<file path="src/rtl/gctrl_pkg.sv">
// Shared types and helpers for the bit-serial global controller.
package gctrl_pkg;

    typedef enum logic {
        IDLE = 1'b0,
        RUN  = 1'b1
    } state_e;

    typedef enum logic [1:0] {
        MODE_4B  = 2'd0,
        MODE_8B  = 2'd1,
        MODE_12B = 2'd2,
        MODE_24B = 2'd3
    } mode_e;

    // Map a mode code onto the input width chosen for that mode.
    function automatic int width_of(input logic [1:0] mode,
                                    input int w0, input int w1,
                                    input int w2, input int w3);
        case (mode_e'(mode))
            MODE_4B:  return w0;
            MODE_8B:  return w1;
            MODE_12B: return w2;
            default:  return w3;
        endcase
    endfunction

endpackage

</file>
<file path="src/rtl/gctrl_bitcnt.sv">
// Input-bit index counter: load-zero, enable, terminal count at last_val.
module gctrl_bitcnt
    import gctrl_pkg::*;
#(
    parameter int SEL_W = 6
) (
    input  logic             clk,
    input  logic             rst,
    input  logic             clr,
    input  logic             en,
    input  logic [SEL_W-1:0] last_val,
    output logic [SEL_W-1:0] cnt,
    output logic             tc
);

    logic [SEL_W-1:0] cnt_q;
    logic [SEL_W-1:0] cnt_d;

    // Next count: clearing takes precedence over advancing; otherwise hold.
    always_comb begin
        cnt_d = cnt_q;
        if (clr) begin
            cnt_d = '0;
        end else if (en) begin
            cnt_d = cnt_q + 1'b1;
        end
    end

    // Count register.
    always_ff @(posedge clk) begin
        if (rst) begin
            cnt_q <= '0;
        end else begin
            cnt_q <= cnt_d;
        end
    end

    assign cnt = cnt_q;
    assign tc  = (cnt_q == last_val);

endmodule

</file>
<file path="src/rtl/gctrl_mw.sv">
// Global bit-serial controller: walks sel over W input bits for P weight-bank
// passes, with stall, abort and a one-cycle done pulse on normal completion.
module gctrl_mw
    import gctrl_pkg::*;
#(
    parameter int SEL_W  = 6,
    parameter int BANK_W = 2,
    parameter int WIDTH0 = 4,
    parameter int WIDTH1 = 8,
    parameter int WIDTH2 = 12,
    parameter int WIDTH3 = 24
) (
    input  logic              clk,
    input  logic              rst,
    input  logic              start,
    input  logic [1:0]        mode,
    input  logic [BANK_W-1:0] npass,
    input  logic              stall,
    input  logic              abort,
    output logic [SEL_W-1:0]  sel,
    output logic [BANK_W-1:0] bank,
    output logic              st,
    output logic              busy,
    output logic              first_bit,
    output logic              last_bit,
    output logic              step,
    output logic              done
);

    localparam logic [3:0][31:0] WIDTHS = {WIDTH3, WIDTH2, WIDTH1, WIDTH0};

    // Every configured width must be reachable by the sel counter.
    for (genvar gi = 0; gi < 4; gi++) begin : g_width_chk
        if (int'(WIDTHS[gi]) < 1 || int'(WIDTHS[gi]) > (2 ** SEL_W)) begin : g_bad
            $fatal(1, "gctrl_mw: WIDTH%0d out of range 1..2**SEL_W", gi);
        end
    end

    state_e            state_q, state_d;
    logic [BANK_W-1:0] bank_q, bank_d;
    logic              done_q, done_d;
    logic [SEL_W-1:0]  wm1_q, wm1_d;   // latched W-1
    logic [BANK_W:0]   p_q, p_d;       // latched P, one extra bit so 2**BANK_W fits
    logic              cnt_clr, cnt_en;
    logic              sel_tc;
    logic              last_pass;

    gctrl_bitcnt #(
        .SEL_W (SEL_W)
    ) u_bitcnt (
        .clk      (clk),
        .rst      (rst),
        .clr      (cnt_clr),
        .en       (cnt_en),
        .last_val (wm1_q),
        .cnt      (sel),
        .tc       (sel_tc)
    );

    assign last_pass = ({1'b0, bank_q} == (p_q - 1'b1));

    // Next-state and counter control; abort outranks stall and completion.
    always_comb begin
        state_d = state_q;
        bank_d  = bank_q;
        done_d  = 1'b0;
        wm1_d   = wm1_q;
        p_d     = p_q;
        cnt_clr = 1'b0;
        cnt_en  = 1'b0;
        case (state_q)
            IDLE: begin
                if (start) begin
                    state_d = RUN;
                    wm1_d   = SEL_W'(width_of(mode, WIDTH0, WIDTH1, WIDTH2, WIDTH3) - 1);
                    p_d     = {1'b0, npass};
                    if (npass == '0) begin
                        p_d = {1'b1, {BANK_W{1'b0}}};
                    end
                    cnt_clr = 1'b1;
                    bank_d  = '0;
                end
            end
            RUN: begin
                if (abort) begin
                    state_d = IDLE;
                end else if (!stall) begin
                    if (!sel_tc) begin
                        cnt_en = 1'b1;
                    end else if (!last_pass) begin
                        cnt_clr = 1'b1;
                        bank_d  = bank_q + 1'b1;
                    end else begin
                        state_d = IDLE;
                        done_d  = 1'b1;
                    end
                end
            end
            default: state_d = IDLE;
        endcase
    end

    // Control registers.
    always_ff @(posedge clk) begin
        if (rst) begin
            state_q <= IDLE;
            bank_q  <= '0;
            done_q  <= 1'b0;
            wm1_q   <= '0;
            p_q     <= {{BANK_W{1'b0}}, 1'b1};
        end else begin
            state_q <= state_d;
            bank_q  <= bank_d;
            done_q  <= done_d;
            wm1_q   <= wm1_d;
            p_q     <= p_d;
        end
    end

    assign bank      = bank_q;
    assign done      = done_q;
    assign st        = (state_q == IDLE);
    assign busy      = (state_q == RUN);
    assign first_bit = busy && (sel == '0);
    assign last_bit  = busy && sel_tc;
    assign step      = busy && !stall;

endmodule
</file>
<file path="config.mk">
export PLATFORM = ihp-sg13g2
export DESIGN_NAME = gctrl_mw
export DESIGN_NICKNAME = d
export VERILOG_FILES = /design/src/rtl/gctrl_pkg.sv /design/src/rtl/gctrl_bitcnt.sv /design/src/rtl/gctrl_mw.sv
export SDC_FILE = /design/constraint.sdc
export NUM_CORES = 1
export LEC_CHECK = 0
export ABC_AREA = 1
export BUFFER_PORTS_ARGS = -buffer_cell sg13g2_buf_4
export CORE_UTILIZATION = 35
export CTS_CLUSTER_DIAMETER = 120
export DETAILED_ROUTE_END_ITERATION = 12
export RECOVER_POWER = 50
export SLEW_MARGIN = 20
export SYNTH_ARGS = -nofsm -noshare
export SYNTH_HDL_FRONTEND = slang
export SYNTH_SLANG_ARGS = --single-unit
</file>
<file path="constraint.sdc">
create_clock -name clk -period 1.3 [get_ports clk]
set_clock_uncertainty 0.2 [all_clocks]
set_input_delay 0.065 -clock clk [delete_from_list [all_inputs] [get_ports clk]]
set_output_delay 0.065 -clock clk [all_outputs]
set_load 0.02 [all_outputs]
</file>
==> metrics.md, run 1 <==
| Metric | Value |
|---|---|
| Setup Total Neg Slack | `0 ps` |
| Fmax | `0.790 GHz` |
| Max-slew headroom | `92.8%` |
| Tightest Hold Check Type | `input port to flip-flop` |
| TritonRoute pass-1 iters | `4` |
| Worst skew pair latency | `190 ps` |
| XOR/XNOR Fraction of Synth Area | `6.58%` |
| Die width | `106 um` |
| Vias/cell | `4.91` |
| Share of cells above drive strength 1 | `21.9%` |
| Core ar. | `4800 um2` |
| Simple-gate share of the synthesized area | `31.7%` |
| N_taps | `0` |
| Mapped cell area | `1770 um2` |
| R2R Setup Slk | `60 ps` |
| # IOs | `23` |
| Status | `complete, no violations` |
| Endpoint class of the critical path | `flip-flop` |
| Synth area leader | `dfrbpq_1` |
| Leak | `156 nW` |
| Post-synthesis register bit count | `17` |
| Internal | `0.937 mW` |
| WP data required | `1160 ps` |
| Metal4 wire len | `43 um` |
| Clk sink count | `17` |
| Final ANT Viol Nets | `0` |
| Final cycle utilization of the critical path | `97.4%` |
| Pins over their fanout limit | `0` |
| Tightest Pin Transition | `181 ps` |
| Tot GR Track Use | `4.54%` |
| YS warnings | `1` |
| Rows | `18` |
| Switching pwr | `0.205 mW` |
| Synth top area share | `47.2%` |
| Cell Pwr Density | `454 nW/um2` |
| Initial drt markers | `59` |
| Distinct cells, synth | `21` |
| ANT cells | `0` |
| Crit path DAT | `1120 ps` |
| Flop pwr share | `64.3%` |
| Routed wire length | `3440 um` |
| Sequential fraction of the synthesis area | `47.2%` |
| Post-synthesis mux area share | `0%` |
| Final Max Slew Viols | `0` |
| TritonCTS clock tree | `built` |
| TritonCTS buffer count | `5` |
| Final Util | `52.4%` |
| Setup violators final | `0` |
| Worst vdd ir | `0.0127 V` |
| CTS H-tree lvls | `2` |
| Metal3 routed WL | `1360 um` |
| Root buf cell | `buf_4` |
| Hold Slack | `43.8 ps` |
| Sw Share | `17.9%` |
| I/O Buffers | `22` |
| Syn Inst Count | `125` |
| Max-cap viol count | `0` |
| Combinational group share of total power | `12.1%` |
| Layout Nets | `200` |
| Critical-path maximum fanout | `5` |
| Initial Utilization | `36.8%` |
| Worst-path clk slew | `40 ps` |
| DR vias | `943` |
| Layout area overhead | `42.4%` |
| Endpoints failing hold | `0` |
| Gp weighted congestion | `0.469` |
| GRT overflow | `0` |
| Largest net degree at the start of global routing | `8` |
| WL Metal2 | `2040 um` |
| Post-synthesis compound-gate area fraction | `9.15%` |
| Top cells by area, synth | `dfrbpq_1 (47%), nand2_1 (12%), a21oi_1 (7.2%)` |
| Crit path time final | `1270 ps` |
| Syn avg cell area | `14.1 um2` |
| Mean routed wirelength per cell | `17.9 um` |
| Die Ht | `106 um` |
| Critical path class | `input port to flip-flop` |
| Clock Power Share | `23.7%` |
| Main combinational cell family by area after synthesis | `simple AND/OR/NAND/NOR gates` |
| Initial antenna violation count | `0` |
| Startpoint types | `input port` |
| Dpl hpwl | `2640 um` |
| Max clock buf depth | `2` |
| Drc violations | `0` |
| First-pass GRT wire length | `5540 um` |
| Vias in the first global route | `947` |
| Die area | `11200 um2` |
| Unrepaired setup endpoints after global routing | `yes` |
-- stage by stage --
stage / instance area (um2) / setup WS, ps / power [mW] / cells
floorplan: 1880 / 96.0 / 0.808 / 141
global placement: 2300 / 119 / 0.859 / 177
detailed placement: 2300 / 95.0 / 0.861 / 177
CTS: 2500 / 48.9 / 1.14 / 191
global route: 2510 / -37.6 / 1.20 / 192
finish: 2510 / 33.6 / 1.14 / 192
-- worst paths after layout --
path,start,end,cells after the start
max,stall,u_bitcnt.cnt[4]$_SDFFE_PP0P_,6
max reg2reg,u_bitcnt.cnt[3]$_SDFFE_PP0P_,u_bitcnt.cnt[4]$_SDFFE_PP0P_,6
min reg2reg,wm1_q[4]$_SDFFE_PP0P_,wm1_q[4]$_SDFFE_PP0P_,2
min,start,wm1_q[4]$_SDFFE_PP0P_,5
-- cell usage in the layout, fill, tap and decap left out, types with 5 or more instances in the layout --
| cell | count |
|---|---|
| nor2_1 | 7 |
| buf_1 | 20 |
| buf_4 | 22 |
| a21oi_1 | 11 |
| dlygate4sd3_1 | 7 |
| dfrbpq_1 | 12 |
| tiehi | 17 |
| nand2_1 | 27 |
| nand3_1 | 13 |
| inv_1 | 14 |
| dfrbpq_2 | 5 |
-- worst max-delay path: stages --
cell and delay, ps:
dlygate4sd3_1 360, buf_4 80, nor3_2 170, buf_1 180, nand3_1 150, a21oi_2 110
-- kinds of logic (layout without fill, tap and decap cells) --
logic type                Yosys count  in the layout
and+or+nand+nor                    67             67
AOI/OAI and AO/OA                  17             17
DFF                                17             17
buffers and inverters              15             66
xor gates and xnor gates            8              8
other                               1             17
-- what timing repair did --
item,CTS,global route
pin swaps,0,5
gates resized for setup,2,13
setup buffers,0,1
hold buffers,7,0
endpoints found under the setup margin,1,10
hold endpoints to repair,10,0
-- cell usage after synthesis --
cell type,instances
a21o_1,2
a21oi_1,14
buf_1,2
dfrbpq_1,17
inv_1,11
inv_2,2
nand2_1,29
nand2_2,2
nand2b_1,4
nand3_1,13
nand4_1,2
nor2_1,9
nor2_2,2
nor2b_1,1
nor3_1,3
nor3_2,1
nor4_1,1
o21ai_1,1
tiehi,1
xnor2_1,4
xor2_1,4
-- state kept, by name (all words and copies together) (netlist names) --
signal	count
u_bitcnt.cnt	6
wm1_q	4
p_q	3
bank	2
busy	1
done	1
-- layer usage --
layer	share of wire (%)	vias to the layer above	global-route usage, %
Metal1	-	538	-
Metal2	59	398	12.1
Metal3	39	7	6.73
Metal4	1.3	0	0
Metal5	0	-	0
-- power groups by stage --
stage                     sequential (mW)  combinational (mW)  clock [mW]
after floorplan                     0.741              0.0672           0
after global placement              0.740               0.119           0
after detailed placement            0.740               0.120           0
after CTS                           0.733               0.132       0.279
after global routing                0.735               0.153       0.308
final                               0.734               0.138       0.271
-- final cells by class --
type,instances,area [um2]
Inverter,13,78.0
Clock buffer,5,72.6
Multi-Input combinational cell,92,867
Clock inverter,3,16.3
Sequential cell,17,842
Timing Repair Buffer,45,515
Fill cell,283,2290
Tie cell,17,123
No activity file was read; power rests on OpenSTA's default activity.
==> run 2: changes to the inputs <==
==> constraint.sdc (replaced) <==
create_clock -name clk -period 1.3 [get_ports clk]
set_clock_uncertainty 0.2 [all_clocks]
set_input_delay 0.26 -clock clk [delete_from_list [all_inputs] [get_ports clk]]
set_output_delay 0.26 -clock clk [all_outputs]
set_load 0.02 [all_outputs]
==> metrics.md, run 2 (synthesis gave the netlist of run 1 again) <==
| Metric | Value |
|---|---|
| GRT overflow | `0 (unchanged)` |
| ANT cells | `0 (unchanged)` |
| TritonCTS buffer count | `5 (unchanged)` |
| Most frequent cells in the layout | `nand2_1 (25), buf_4 (24), buf_1 (23), tiehi (17), a21oi_1 (14)` |
| Tightest Hold Check Type | `input port to flip-flop` |
| Largest net degree at the start of global routing | `9 (+1)` |
| Fin cells | `195 (+1.6%)` |
| Tightest Pin Transition | `159 ps (-22.8 ps)` |
| Layout area overhead | `42.3% (about the same)` |
| Drc violations | `0 (unchanged)` |
| Post-route setup slack | `-28.7 ps (-62.3 ps)` |
| Routed wire length | `3440 um (about the same)` |
| Multi-input gate area | `869 um2 (+0.21%)` |
| Die area | `11200 um2 (unchanged)` |
| Layout Nets | `203 (+1.5%)` |
| Family with the most delay on the worst path | `simple AND/OR/NAND/NOR gates` |
| CTS H-tree lvls | `2 (unchanged)` |
| Worst vdd ir | `0.00314 V (-75%)` |
| Core ar. | `4800 um2 (unchanged)` |
| N_taps | `0 (unchanged)` |
| Crit path time final | `1330 ps (+62.3 ps)` |
| Unrepaired setup endpoints after global routing | `yes` |
| Critical-path maximum fanout | `4 (-1)` |
| Worst skew pair latency | `190 ps (about the same)` |
| Mean routed wirelength per cell | `17.6 um (-1.6%)` |
| Crit path DAT | `870 ps (-250 ps)` |
| Vias/cell | `4.84 (-1.4%)` |
| Crit path launch | `u_bitcnt.cnt[0]$_SDFFE_PP0P_` |
| Share of cells above drive strength 1 | `26.2% (+4.3 points)` |
| Tot GR Track Use | `4.72% (+0.18 points)` |
| DR vias | `944 (+0.11%)` |
| Hold Startpoint | `mode[0]` |
| Status | `finished, violations left` |
| Hold Buf Count CTS | `0 (-7)` |
| Gp weighted congestion | `0.471 (+0.55%)` |
| Initial antenna violation count | `0 (unchanged)` |
| Leak | `154 nW (-1.4%)` |
| Setup violators final | `2 (+2)` |
| Die Ht | `106 um (unchanged)` |
| Final ANT Viol Nets | `0 (unchanged)` |
| Final cycle utilization of the critical path | `102% (+4.8 points)` |
| Worst-path clk slew | `40 ps (about the same)` |
| Overall power | `1.14 mW (about the same)` |
| First-pass GRT wire length | `5700 um (+2.9%)` |
| Setup Total Neg Slack | `-33.6 ps (-33.6 ps)` |
| Clk sink count | `17 (unchanged)` |
| Critical path class | `flip-flop to output port` |
| Max FFs per register | `6 (unchanged)` |
| Max-cap viol count | `0 (unchanged)` |
| Rows | `18 (unchanged)` |
| Pins over their fanout limit | `0 (unchanged)` |
| Endpoint class of the critical path | `output port` |
| DP Worst Slack | `39.5 ps (-55.5 ps)` |
| Fmax | `0.753 GHz (-4.7%)` |
| CP Cell Sequence | `nor2_2 > buf_2 > nand3_1 > nor4_2 > buf_4` |
| Crit-path max cell delay | `200 ps (-160 ps)` |
| Failing checks | `negative setup slack` |
| TritonRoute pass-1 iters | `4 (unchanged)` |
| Initial drt markers | `54 (-8.5%)` |
| # IOs | `23 (unchanged)` |
| Vias in the first global route | `1011 (+6.8%)` |
| Worst path slowest cell | `dfrbpq_2` |
| Endpoints failing hold | `0 (unchanged)` |
| Dpl hpwl | `2720 um (+3.1%)` |
| Cell Pwr Density | `455 nW/um2 (+0.10%)` |
| Most common cell after layout, fill and taps aside | `nand2_1` |
| Die width | `106 um (unchanged)` |
| Storage cell area | `844 um2 (+0.22%)` |
| CP bufs+invs | `2 (-1)` |
| Reg2Reg Launch Point | `u_bitcnt.cnt[3]$_SDFFE_PP0P_` |
| Final Max Slew Viols | `0 (unchanged)` |
| Fill cells | `299 (+5.7%)` |
| Hold Slack | `56.9 ps (+13.1 ps)` |
| Max-slew headroom | `93.7% (+0.91 points)` |
| Startpoint types | `flip-flop` |
| WP data required | `840 ps (-320 ps)` |
| Root buf cell | `buf_4` |
| Dpl cells | `178 (+0.56%)` |
| TritonCTS clock tree | `built` |
| Initial Utilization | `36.8% (unchanged)` |
| I/O Buffers | `22 (unchanged)` |
| Max clock buf depth | `2 (unchanged)` |
-- run 2: cell types whose count changed in the layout (fill, tap and decap cells not counted), moves of 2 or more --
cell,change
a21oi_1,+3
dlygate4sd3_1,-7
buf_1,+3
a21oi_2,-3
buf_4,+2
nand2_1,-2
nand2_2,+2
buf_2,+4
inv_2,+2
-- run 2: where the power goes --
group | total (mW) | switching (mW) | internal, mW
logic | 0.133 | 0.0747 | 0.0580
registers | 0.733 | 0.00727 | 0.726
clock network | 0.277 | 0.129 | 0.148
total | 1.14 | 0.211 | 0.932
-- run 2: worst paths after layout --
kind	endpoint	slack, ps	cells past startpoint
worst min-delay path	wm1_q[2]$_SDFFE_PP0P_	60	3
worst min register to register	wm1_q[4]$_SDFFE_PP0P_	110	2
worst max-delay path	first_bit	-30	5
worst max register to register	u_bitcnt.cnt[4]$_SDFFE_PP0P_	50	7
-- run 2: metal layers --
layer,wire (um),GRT usage [%]
Metal5,0,0
Metal2,2040,13.2
Metal3,1320,6.53
Metal4,68,0
-- run 2: worst reg2reg max path, delay by kind of cell (launching register included) --
family	cells	stage delay, ps
simple gates	2	270
compound gates	1	100
flops	1	200
buf+inv	3	210
xor+xnor	1	140
-- run 2: repair_timing --
| item | 4_1_cts | 5_1_grt |
|---|---|---|
| resized for setup | 10 | 8 |
| hold endpoints to repair | 0 | 0 |
| setup buffers | 6 | 3 |
| endpoints found under the setup margin | 2 | 11 |
| gates cloned | 0 | 0 |
| pin swaps | 4 | 4 |
-- run 2: stage by stage --
step / area, um2 / utilization (%)
after floorplan: 1880 / -
after global placement: 2310 / 48.1
after detailed placement: 2310 / 48.1
after CTS: 2480 / 51.7
after global routing: 2510 / 52.3
final: 2510 / 52.3
-- run 2: final cells by class --
type	count	share of cell area (%)
multi-input combinational	92	34.6
inverter	13	3.03
tie	17	4.91
clock inverter	3	0.650
clock buffer	5	2.89
sequential	17	33.6
timing repair buffer	48	20.4
